**src/rtl/alu_pkg.sv**
```systemverilog
// Shared definitions for the ALU and the multicycle units built around it.
//   ALU_ADD / ALU_SLT / ALU_OR : opcodes understood by alu_32bit
//   state_t                    : control states of the sequential multiplier
package alu_pkg;

  localparam logic [2:0] ALU_ADD = 3'b000;
  localparam logic [2:0] ALU_SLT = 3'b100;
  localparam logic [2:0] ALU_OR  = 3'b111;

  typedef enum logic [1:0] {
    ST_IDLE = 2'd0,
    ST_RUN  = 2'd1,
    ST_DONE = 2'd2
  } state_t;

endpackage

```
**src/rtl/alu_32bit.sv**
```systemverilog
// Purely combinational 32-bit ALU.
//   a, b   : operands
//   Aluop  : operation select (ALU_ADD, ALU_SLT, ALU_OR; anything else yields 0)
//   cin    : carry-in, used by ADD only
//   R      : result
//   S      : sign of the result (R[31])
//   V      : signed overflow of ADD
//   cout   : carry-out of ADD
module alu_32bit
  import alu_pkg::*;
(
  input  logic [31:0] a,
  input  logic [31:0] b,
  input  logic [2:0]  Aluop,
  input  logic        cin,
  output logic [31:0] R,
  output logic        S,
  output logic        V,
  output logic        cout
);

  logic [32:0] sum;

  assign sum = {1'b0, a} + {1'b0, b} + {32'b0, cin};

  always_comb begin
    R    = '0;
    V    = 1'b0;
    cout = 1'b0;
    case (Aluop)
      ALU_ADD: begin
        R    = sum[31:0];
        cout = sum[32];
        // Overflow when both operands share a sign the result does not.
        V    = (a[31] == b[31]) && (sum[31] != a[31]);
      end
      ALU_SLT: R = {31'b0, ($signed(a) < $signed(b))};
      ALU_OR:  R = a | b;
      default: R = '0;
    endcase
    S = R[31];
  end

endmodule

```
**src/rtl/mult32_seq.sv**
```systemverilog
// Sequential unsigned shift-add multiplier, one ALU addition per cycle.
//   clk     : clock, rising edge
//   rst_n   : asynchronous active-low reset, discards any operation in flight
//   start   : request; only looked at while idle
//   a, b    : multiplicand / multiplier, captured when start is accepted
//   busy    : high during the 32 iteration cycles
//   done    : one-cycle pulse when product becomes valid
//   product : a*b, held until the next completed multiply
module mult32_seq
  import alu_pkg::*;
#(
  parameter int WIDTH = 32  // the ALU instance fixes this at 32
) (
  input  logic                 clk,
  input  logic                 rst_n,
  input  logic                 start,
  input  logic [WIDTH-1:0]     a,
  input  logic [WIDTH-1:0]     b,
  output logic                 busy,
  output logic                 done,
  output logic [2*WIDTH-1:0]   product
);

  state_t               state_reg, state_next;
  logic [WIDTH-1:0]     mcand_reg, mcand_next;
  // acc = {carry, hi, lo}; lo starts as the multiplier and is shifted out
  // one bit per iteration while partial sums shift in from hi.
  logic [2*WIDTH:0]     acc_reg, acc_next;
  logic [5:0]           cnt_reg, cnt_next;
  logic [2*WIDTH-1:0]   product_reg, product_next;

  logic [WIDTH-1:0]     alu_r;
  logic                 alu_cout;
  logic                 alu_s;
  logic                 alu_v;
  logic                 unused_alu_flags;

  assign unused_alu_flags = alu_s ^ alu_v;

  alu_32bit u_alu (
    .a     (acc_reg[2*WIDTH-1:WIDTH]),
    .b     (mcand_reg),
    .Aluop (ALU_ADD),
    .cin   (1'b0),
    .R     (alu_r),
    .S     (alu_s),
    .V     (alu_v),
    .cout  (alu_cout)
  );

  always_comb begin
    state_next   = state_reg;
    mcand_next   = mcand_reg;
    acc_next     = acc_reg;
    cnt_next     = cnt_reg;
    product_next = product_reg;
    case (state_reg)
      ST_IDLE: begin
        if (start) begin
          mcand_next = a;
          acc_next   = {1'b0, {WIDTH{1'b0}}, b};
          cnt_next   = '0;
          state_next = ST_RUN;
        end
      end
      ST_RUN: begin
        // The ALU carry becomes the top bit of the shifted accumulator, so
        // hi+mcand never loses its 33rd bit.
        if (acc_reg[0]) begin
          acc_next = {alu_cout, alu_r, acc_reg[WIDTH-1:1]};
        end else begin
          acc_next = {1'b0, acc_reg[2*WIDTH-1:WIDTH], acc_reg[WIDTH-1:1]};
        end
        cnt_next = cnt_reg + 6'd1;
        if (cnt_reg == 6'(WIDTH - 1)) begin
          state_next   = ST_DONE;
          // Capture the final accumulator on entry to DONE so product is
          // already valid in the same cycle that done pulses.
          product_next = acc_next[2*WIDTH-1:0];
        end
      end
      ST_DONE: state_next = ST_IDLE;
      default: state_next = ST_IDLE;
    endcase
  end

  always_ff @(posedge clk or negedge rst_n) begin
    if (!rst_n) begin
      state_reg   <= ST_IDLE;
      mcand_reg   <= '0;
      acc_reg     <= '0;
      cnt_reg     <= '0;
      product_reg <= '0;
    end else begin
      state_reg   <= state_next;
      mcand_reg   <= mcand_next;
      acc_reg     <= acc_next;
      cnt_reg     <= cnt_next;
      product_reg <= product_next;
    end
  end

  // Decoded straight from the state register so reset clears them at once.
  assign busy    = (state_reg == ST_RUN);
  assign done    = (state_reg == ST_DONE);
  assign product = product_reg;

endmodule

```
**config.mk**
```make
export PLATFORM = ihp-sg13g2
export DESIGN_NAME = mult32_seq
export DESIGN_NICKNAME = d
export VERILOG_FILES = /design/src/rtl/alu_pkg.sv /design/src/rtl/alu_32bit.sv /design/src/rtl/mult32_seq.sv
export SDC_FILE = /design/constraint.sdc
export NUM_CORES = 1
export LEC_CHECK = 0
export BUFFER_PORTS_ARGS = -buffer_cell sg13g2_buf_2
export CORE_UTILIZATION = 50
export CTS_BUF_LIST = sg13g2_buf_4
export CTS_CLUSTER_DIAMETER = 120
export DETAILED_ROUTE_END_ITERATION = 8
export PLACE_DENSITY = 0.82
export REMOVE_ABC_BUFFERS = 1
export SYNTH_ARGS = -nofsm -noshare
export SYNTH_HDL_FRONTEND = slang
export SYNTH_SLANG_ARGS = --single-unit
```
**constraint.sdc**
```tcl
create_clock -name clk -period 3.5 [get_ports clk]
set_input_delay 0.7 -clock clk [delete_from_list [all_inputs] [get_ports clk]]
set_output_delay 0.7 -clock clk [all_outputs]
set_load 0.03 [all_outputs]
```
==> flow_summary.toml, run 1 <==
[setup_path]
arrival_ns = 2.52
critPathMaxFanout = 8
critPathMostFrequentCell = "o21ai_1"
critical_path_buf_inv_count = 0
crit_chain = "xor2_1 -> nand4_1 -> nor4_2 -> o21ai_1 -> and4_2 -> a21o_1 -> and3_2 -> o21ai_1 -> a221oi_1 -> or3_1 -> a21oi_2 -> xnor2_1 -> o21ai_1"
max_stage_delay_ns = 0.27
crit_slowest_cell = "dfrbpq_1"
crit_path_end = "acc_reg[62]$_DFFE_PN0P_"
reg2reg_depth = 13
r2r-end = "acc_reg[62]$_DFFE_PN0P_"
path_depth = 13
r2r-start = "mcand_reg[18]$_DFFE_PN0P_"
path_class = "flip-flop to flip-flop"
rrSetupSlack_ns = 1.23
cpLargestDelayFamily = "simple AND/OR/NAND/NOR gates"
critPathRequiredTime_ns = 3.76
worstSetupEndpointType = "flip-flop"
cp-start-kind = "flip-flop"
crit_start = "mcand_reg[18]$_DFFE_PN0P_"

[timing]
setup-tns-final_ns = 0
final-setup-viol-count = 0
post-route-period-util_pct = 64.7
relSlewSlack_pct = 79.3
hold_viol = 0
layout_min_cycle_time_ns = 2.27
rsz0062_at_grt = "false"
maxSlewViolCount = 0
clock_skew_ns = 0.0157
fmax_ghz = 0.441
worst_pin_slew_ns = 0.520
fanout_violations = 1

[synth]
ys.flop_type = "dfrbpq_1"
synth-seq-cells = 168
synthCells = 915
synth.distinct_cells = 35
synth_area_mm2 = 0.0160
avgSynthCellArea_um2 = 17.5
ys_warn_count = 1
ys_seq_area_share_pct = 51.4

[power]
powerDensity_mw_per_mm2 = 462
power.leakage_nw = 943
p_sw_mw = 2.54
peakVddDrop_v = 0.0118
p_int_mw = 5.60
pwr-share-comb_pct = 34.3
total_power_mw = 8.14
pwr-share-clk_pct = 12.2
p_sw_share_pct = 31.2
p_seq_share_pct = 53.5

[global_route]
antenna_found_initial = 0
grt_usage_pct = 8.70
grt_pass1_wl_mm = 46.8
grt_overflow = 0
grt_pass1_vias = 7191
grt_max_degree = 17

[floorplan]
rows = 46
fp.dieW_um = 214
start_util_pct = 51.6
taps = 0
die_h_um = 214
die_area_mm2 = 0.0458
coreArea_mm2 = 0.0310
io_pins = 133

[finish]
final_common_cell = "dfrbpq_1"
most-common-layout-cells = "168 x dfrbpq_1, 132 x buf_2, 123 x nand2_1"
fin_nets = 1162
finish.utilization_pct = 56.7
fillerInstances = 1638
n_antenna_cell = 0
register_area_mm2 = 0.00823
drive_gt1_share_pct = 17.5
area_growth_pct = 10.0
multi_input_area_mm2 = 0.00665

[routing]
drc = 0
routed_via_density = 6.32
vias = 6962
drtIter0Drc = 391
routedWlPerCell_um = 27.3
routed_wl_mm = 30.1
ant_nets = 0
dr.pass1.iters = 5

[clock_tree]
cts.sinks = 168
clk_path_buf_depth = 3
cts-root-buf = "buf_4"
htreeDepth = 5
cts-buffers-inserted = 49
insertion_delay_ns = 0.40
cts_tree = "built"
clk_pin_slew_ns = 0.05
cts_resized = 0
cts_setup_buffers = 0
postCtsHoldBufs = 0

[place]
dp_hpwl_mm = 22.9
gp_congestion = 0.510
port_buffers = 132

[worst_hold_path]
worstHoldPathType = "flip-flop to flip-flop"

[run_status]
status = "complete, but fails checks"
failed_checks = "fanout limit"

[job]
cap_violations = 0
==> Yosys cell counts (all sizes together) (6+ instances only) <==
cell,count,share of area [%]
xnor2,32,2.9
nor2,47,2.1
a21oi,30,1.8
nor3,13,0.74
or3,6,0.51
a22oi,48,3.3
or2,14,0.80
buf,89,6.1
xor2,33,3.0
nand2,123,5.6
nor2b,13,0.74
dfrbpq,168,51
and3,9,0.71
and2,8,0.45
nand2b,8,0.45
mux2,57,6.5
a221oi,10,0.91
nand3,24,1.4
o21ai,112,6.3
a21o,31,2.5
inv,29,1.0
==> area by class of cell <==
type	count	share of cell area, %
multi-input combinational	629	37.7
timing repair buffer	218	10.3
sequential	168	46.7
clock inverter	8	0.247
inverter	29	0.906
clock buffer	49	4.04
==> metal layers <==
layer / global-route usage (%) / wire length, µm / vias up
Metal1: - / - / 3616
Metal2: 21.8 / 16100 / 3210
Metal3: 13.8 / 13100 / 133
Metal4: 0 / 840 / 3
Metal5: 0 / 21 / -
==> metrics by stage <==
step                      setup WS (ns)  cell area (µm²)  hold slack, ns  instances
after floorplan                  -0.616            15000           0.274        826
after global placement             1.21            16900           0.271       1044
after detailed placement           1.11            16900           0.275       1044
after CTS                          1.23            17600           0.286       1101
after global routing               1.04            17600           0.297       1101
final                              1.23            17600           0.280       1101
==> power groups by stage <==
stage,registers [mW],clock network [mW],logic (mW)
floorplan,4.50,0,1.81
global placement,4.36,0,2.69
detailed placement,4.38,0,2.78
CTS,4.35,1.00,2.79
global route,4.44,1.09,3.09
finish,4.35,0.996,2.79
==> cell families (layout without fill, tap and decap cells) <==
family / after synthesis / in the layout / synth area share, %
buf+inv: 118 / 304 / 7.08
simple gates: 276 / 276 / 14.4
mux: 57 / 57 / 6.46
flops: 168 / 168 / 51.4
compound gates: 231 / 231 / 14.8
xor+xnor: 65 / 65 / 5.89
==> worst min-delay path: stages, from the launching register on <==
cell and delay (ns):
dfrbpq_1 0.18, nand2_1 0.03, o21ai_1 0.04
==> worst min path at each step <==
stage	startpoint	endpoint	slack (ns)	depth (start not counted)
4_1_cts	product[54]$_DFFE_PN0P_	product[54]$_DFFE_PN0P_	0.29	2
5_1_grt	product[40]$_DFFE_PN0P_	product[40]$_DFFE_PN0P_	0.30	2
6_report	product[54]$_DFFE_PN0P_	product[54]$_DFFE_PN0P_	0.28	2
3_5_place_dp	product[54]$_DFFE_PN0P_	product[54]$_DFFE_PN0P_	0.27	2
3_3_place_gp	product[57]$_DFFE_PN0P_	product[57]$_DFFE_PN0P_	0.27	2
2_1_floorplan	acc_reg[31]$_DFFE_PN0P_	acc_reg[31]$_DFFE_PN0P_	0.27	2
No activity file was read; power rests on OpenSTA's default activity.
==> run 2: changes to the inputs <==
==> constraint.sdc (replaced) <==
create_clock -name clk -period 2.1 [get_ports clk]
set_input_delay 0.42 -clock clk [delete_from_list [all_inputs] [get_ports clk]]
set_output_delay 0.42 -clock clk [all_outputs]
set_load 0.03 [all_outputs]
==> flow_summary.toml, run 2 (synthesized netlist as in run 1, its figures left out) <==
[run_status]
status = "complete, but fails checks"
failed_checks = "fanout limit, setup timing"

[routing]
routedWlPerCell_um = 27.4
drtIter0Drc = 411
drc = 0
routed_wl_mm = 32.1
vias = 7315
dr.pass1.iters = 4
ant_nets = 0
routed_via_density = 6.23

[power]
peakVddDrop_v = 0.0132
p_sw_mw = 4.48
powerDensity_mw_per_mm2 = 771
p_sw_share_pct = 31.7
p_int_mw = 9.64
pwr-share-clk_pct = 11.8
p_seq_share_pct = 50.8
power.leakage_nw = 901
pwr-share-comb_pct = 37.4

[clock_tree]
cts_tree = "built"
clk_pin_slew_ns = 0.04
insertion_delay_ns = 0.39
cts-buffers-inserted = 49
cts-root-buf = "buf_4"
clk_path_buf_depth = 3
cts.sinks = 168
htreeDepth = 5

[finish]
n_antenna_cell = 0
drive_gt1_share_pct = 20.1
most-common-layout-cells = "151 x dfrbpq_1, 145 x buf_1, 143 x buf_2"
multi_input_area_mm2 = 0.00671
register_area_mm2 = 0.00826
area_growth_pct = 14.3
layoutNonFillerInstCount = 1174
final_common_cell = "dfrbpq_1"
fin_nets = 1235
fillerInstances = 1638

[timing]
post-route-period-util_pct = 103
setup_slack_ns = -0.0642
fanout_violations = 1
hold_viol = 0
final-setup-viol-count = 6
rsz0062_at_grt = "true"
layout_min_cycle_time_ns = 2.16
fmax_ghz = 0.462
worst_pin_slew_ns = 0.312
relSlewSlack_pct = 87.5
maxSlewViolCount = 0
clock_skew_ns = 0.0164
holdWs_ns = 0.191

[global_route]
grt_max_degree = 17
grt_pass1_vias = 7381
grt_pass1_wl_mm = 49.5
grt_overflow = 0
grt_usage_pct = 9.19
antenna_found_initial = 0

[setup_path]
cp-start-kind = "flip-flop"
critPathRequiredTime_ns = 2.37
critical_path_buf_inv_count = 2
arrival_ns = 2.43
crit_slowest_cell = "and4_2"
cpLargestDelayFamily = "compound AO/OA/AOI/OAI gates"
worstSetupEndpointType = "flip-flop"
crit_chain = "nor3_2 -> nand2b_1 -> a221oi_1 -> o21ai_1 -> and4_2 -> a21o_1 -> and3_2 -> o21ai_1 -> buf_2 -> a221oi_1 -> buf_2 -> o21ai_1 -> a21oi_2 -> xnor2_1 -> o21ai_1"
path_class = "flip-flop to flip-flop"
max_stage_delay_ns = 0.24
critPathMaxFanout = 6
critPathMostFrequentCell = "o21ai_1"

[floorplan]
coreArea_mm2 = 0.0310
start_util_pct = 51.6
rows = 46
die_area_mm2 = 0.0458
taps = 0
die_h_um = 214
fp.dieW_um = 214
io_pins = 133

[place]
gp_congestion = 0.506
dp_hpwl_mm = 24.0
dp_cells = 1089
port_buffers = 132

[worst_hold_path]
worstHoldPathType = "primary input to flip-flop"

[job]
cap_violations = 0
## run 2: power by group through the flow
stage | Sequential [mW] | Clock (mW) | Combinational (mW)
floorplan | 7.50 | 0 | 3.02
global placement | 7.13 | 0 | 4.78
detailed placement | 7.18 | 0 | 4.94
CTS | 7.14 | 1.67 | 5.00
global route | 7.31 | 1.82 | 5.81
finish | 7.17 | 1.66 | 5.28
## run 2: worst paths after layout
check                                    startpoint                   endpoint  slack [ns]  cells past startpoint
max in group asynchronous                     rst_n  mcand_reg[29]$_DFFE_PN0P_        1.22                      3
setup reg to reg           mcand_reg[2]$_DFFE_PN0P_    product[62]$_DFFE_PN0P_       -0.06                     15
setup / recovery           mcand_reg[2]$_DFFE_PN0P_    product[62]$_DFFE_PN0P_       -0.06                     15
min in group asynchronous                     rst_n  mcand_reg[18]$_DFFE_PN0P_        0.31                      1
hold reg to reg             product[55]$_DFFE_PN0P_    product[55]$_DFFE_PN0P_        0.28                      2
hold / removal                                a[23]  mcand_reg[23]$_DFFE_PN0P_        0.19                      3
## run 2: layer usage
metal | vias up | global-route usage, % | wire length [µm]
Metal1 | 3760 | - | -
Metal2 | 3377 | 23.8 | 17500
Metal3 | 178 | 14.0 | 13700
Metal4 | 0 | 0 | 923
Metal5 | - | 0 | 0
## run 2: worst register-to-register path: stages, from the launching register on
cell and delay, ns:
dfrbpq_2 0.22, nor3_2 0.13, nand2b_1 0.11, a221oi_1 0.11, o21ai_1 0.16, and4_2 0.24, a21o_1 0.09, and3_2 0.15
o21ai_1 0.07, buf_2 0.10, a221oi_1 0.18, buf_2 0.13, o21ai_1 0.07, a21oi_2 0.09, xnor2_1 0.13, o21ai_1 0.07
## run 2: stage by stage
step	setup WS (ns)	area, µm²	util (%)	power [mW]	TNS (ns)
after floorplan	-2.02	15000	-	10.5	-118.05
after global placement	0.0835	17200	55.5	11.9	0
after detailed placement	-0.0401	17200	55.5	12.1	-0.0401
after CTS	0.00580	18100	58.2	13.8	0
after global routing	-0.196	18300	59.0	14.9	-2.85
final	-0.0642	18300	59.0	14.1	-0.186
## run 2: area by class of cell
type / count / share of cell area, %
Inverter: 29 / 0.872
Multi-Input combinational cell: 629 / 36.7
Clock buffer: 49 / 3.89
Clock inverter: 8 / 0.238
Timing Repair Buffer: 291 / 13.2
Sequential cell: 168 / 45.1
## run 2: repair_timing
item / in CTS / in global routing
pin swaps: 4 / 55
gates resized for setup: 3 / 33
setup buffers: 10 / 22
setup endpoints to repair: 4 / 34
hold buffers: 0 / 0
==> run 3: changes to the inputs <==
--- a/config.mk
+++ b/config.mk
@@ -6,11 +6,13 @@
 export NUM_CORES = 1
 export LEC_CHECK = 0
 export BUFFER_PORTS_ARGS = -buffer_cell sg13g2_buf_2
-export CORE_UTILIZATION = 50
+export CELL_PAD_IN_SITES_DETAIL_PLACEMENT = 1
+export CELL_PAD_IN_SITES_GLOBAL_PLACEMENT = 1
+export CORE_UTILIZATION = 48
 export CTS_BUF_LIST = sg13g2_buf_4
 export CTS_CLUSTER_DIAMETER = 120
 export DETAILED_ROUTE_END_ITERATION = 8
-export PLACE_DENSITY = 0.82
+export PLACE_DENSITY = 0.94
 export REMOVE_ABC_BUFFERS = 1
 export SYNTH_ARGS = -nofsm -noshare
 export SYNTH_HDL_FRONTEND = slang
==> flow_summary.toml, run 3 (synthesized netlist as in run 1, its figures left out) <==
[run_status]
status = "complete, but fails checks"
failed_checks = "fanout limit, setup timing"

[routing]
dr.pass1.iters = 4
routed_via_density = 6.84
ant_nets = 0
drtIter0Drc = 619
vias = 8145
routed_wl_mm = 41.2
metal3_length_mm = 15.3
metal2_length_mm = 22.7
drc = 0
routedWlPerCell_um = 34.6
wl_metal4_mm = 3.21

[global_route]
grt_overflow = 0
grt_pass1_wl_mm = 58.0
grt_usage_pct = 10.5
grt_pass1_vias = 7921
grt_max_degree = 17
antenna_found_initial = 0

[floorplan]
die_h_um = 218
coreArea_mm2 = 0.0323
fp.dieW_um = 218
io_pins = 133
start_util_pct = 49.5
die_area_mm2 = 0.0474
rows = 47
taps = 0

[timing]
setup-tns-final_ns = -4.09
clock_skew_ns = 0.0267
maxSlewViolCount = 0
fanout_violations = 1
post-route-period-util_pct = 112
setup_slack_ns = -0.259
relSlewSlack_pct = 86.8
hold_viol = 0
final-setup-viol-count = 30
rsz0062_at_grt = "true"
layout_min_cycle_time_ns = 2.36
fmax_ghz = 0.424
worst_pin_slew_ns = 0.330

[finish]
area_growth_pct = 15.9
n_antenna_cell = 0
final_common_cell = "buf_1"
drive_gt1_share_pct = 21.9
fin_nets = 1251
most-common-layout-cells = "152 x buf_1, 146 x buf_2, 144 x dfrbpq_1"

[clock_tree]
htreeDepth = 5
clk_path_buf_depth = 3
cts-root-buf = "buf_4"
cts-buffers-inserted = 49
cts.sinks = 168
insertion_delay_ns = 0.41
clk_pin_slew_ns = 0.05
cts_tree = "built"
postCtsHoldBufs = 0

[power]
power.leakage_nw = 836
peakVddDrop_v = 0.0138
powerDensity_mw_per_mm2 = 811

[place]
preCtsSetupSlack_ns = -0.147
gp_congestion = 0.502
port_buffers = 132
dp_hpwl_mm = 27.2

[setup_path]
cp-start-kind = "flip-flop"
worstSetupEndpointType = "flip-flop"
critPathRequiredTime_ns = 2.39
path_class = "flip-flop to flip-flop"
critPathMaxFanout = 4
arrival_ns = 2.65

[worst_hold_path]
worstHoldPathType = "primary input to flip-flop"

[job]
cap_violations = 0
run 3: cell types whose count changed in the layout (fill, tap and decap cells not counted), moves of 2 or more:
cell      previous run  this run
dfrbpq_2            17        24
buf_8                3         7
buf_2              143       146
buf_4               49        51
buf_1              145       152
dfrbpq_1           151       144
a21oi_1             24        19
a21oi_2              6        11
run 3: report_power, final:
group          internal [mW]  switching (mW)
logic                   2.64            3.41
registers               6.39           0.895
clock network          0.865           0.850
run 3: final timing paths:
check                                         from                         to  slack [ns]  depth (start not counted)
min in group asynchronous                    rst_n     product[6]$_DFFE_PN0P_        0.37                          2
min                                          a[20]  mcand_reg[20]$_DFFE_PN0P_        0.18                          3
max reg2reg                acc_reg[37]$_DFFE_PN0P_    acc_reg[63]$_DFFE_PN0P_       -0.26                         16
max                        acc_reg[37]$_DFFE_PN0P_    acc_reg[63]$_DFFE_PN0P_       -0.26                         16
max in group asynchronous                    rst_n  mcand_reg[13]$_DFFE_PN0P_        1.21                          4
min reg2reg                product[55]$_DFFE_PN0P_    product[55]$_DFFE_PN0P_        0.28                          2
run 3: through the flow:
| stage | total power [mW] | area, µm² | utilization, % | hold WS [ns] | std cells |
|---|---|---|---|---|---|
| final | 15.0 | 18600 | 57.4 | 0.183 | 1190 |
| after global routing | 15.8 | 18600 | 57.4 | 0.138 | 1190 |
| after CTS | 14.2 | 18200 | 56.3 | 0.166 | 1161 |
| after detailed placement | 12.2 | 17200 | 53.1 | 0.277 | 1078 |
| after global placement | 11.9 | 17200 | 53.1 | 0.272 | 1078 |
| after floorplan | 10.5 | 15000 | - | 0.274 | 826 |
run 3: metal layers:
| layer | track usage, % | share of wire (%) |
|---|---|---|
| Metal2 | 29.3 | 55 |
| Metal5 | 0 | 0.0024 |
| Metal4 | 0.584 | 7.8 |
| Metal3 | 14.0 | 37 |
run 3: worst max-delay path, stage by stage (launching register included):
cell      delay [ns]
dfrbpq_2        0.21
buf_1           0.09
and3_1          0.10
a221oi_1        0.15
nor2_2          0.08
buf_1           0.09
o21ai_1         0.17
and4_2          0.24
a21o_1          0.10
and3_2          0.14
o21ai_1         0.10
a221oi_1        0.22
buf_1           0.13
nor2_2          0.06
o21ai_1         0.13
a21oi_1         0.11
a21o_1          0.13
run 3: what timing repair did:
action	CTS	global route
cloned	0	0
gates resized for setup	26	31
pin swaps	24	58
endpoints found under the setup margin	20	37
setup buffers	26	36
run 3: final cells by class:
class,instances,area [µm²]
Sequential cell,168,8270
Inverter,29,160
Clock inverter,8,43.5
Clock buffer,49,711
Multi-Input combinational cell,629,6750
Timing Repair Buffer,307,2620
Fill cell,2138,13800
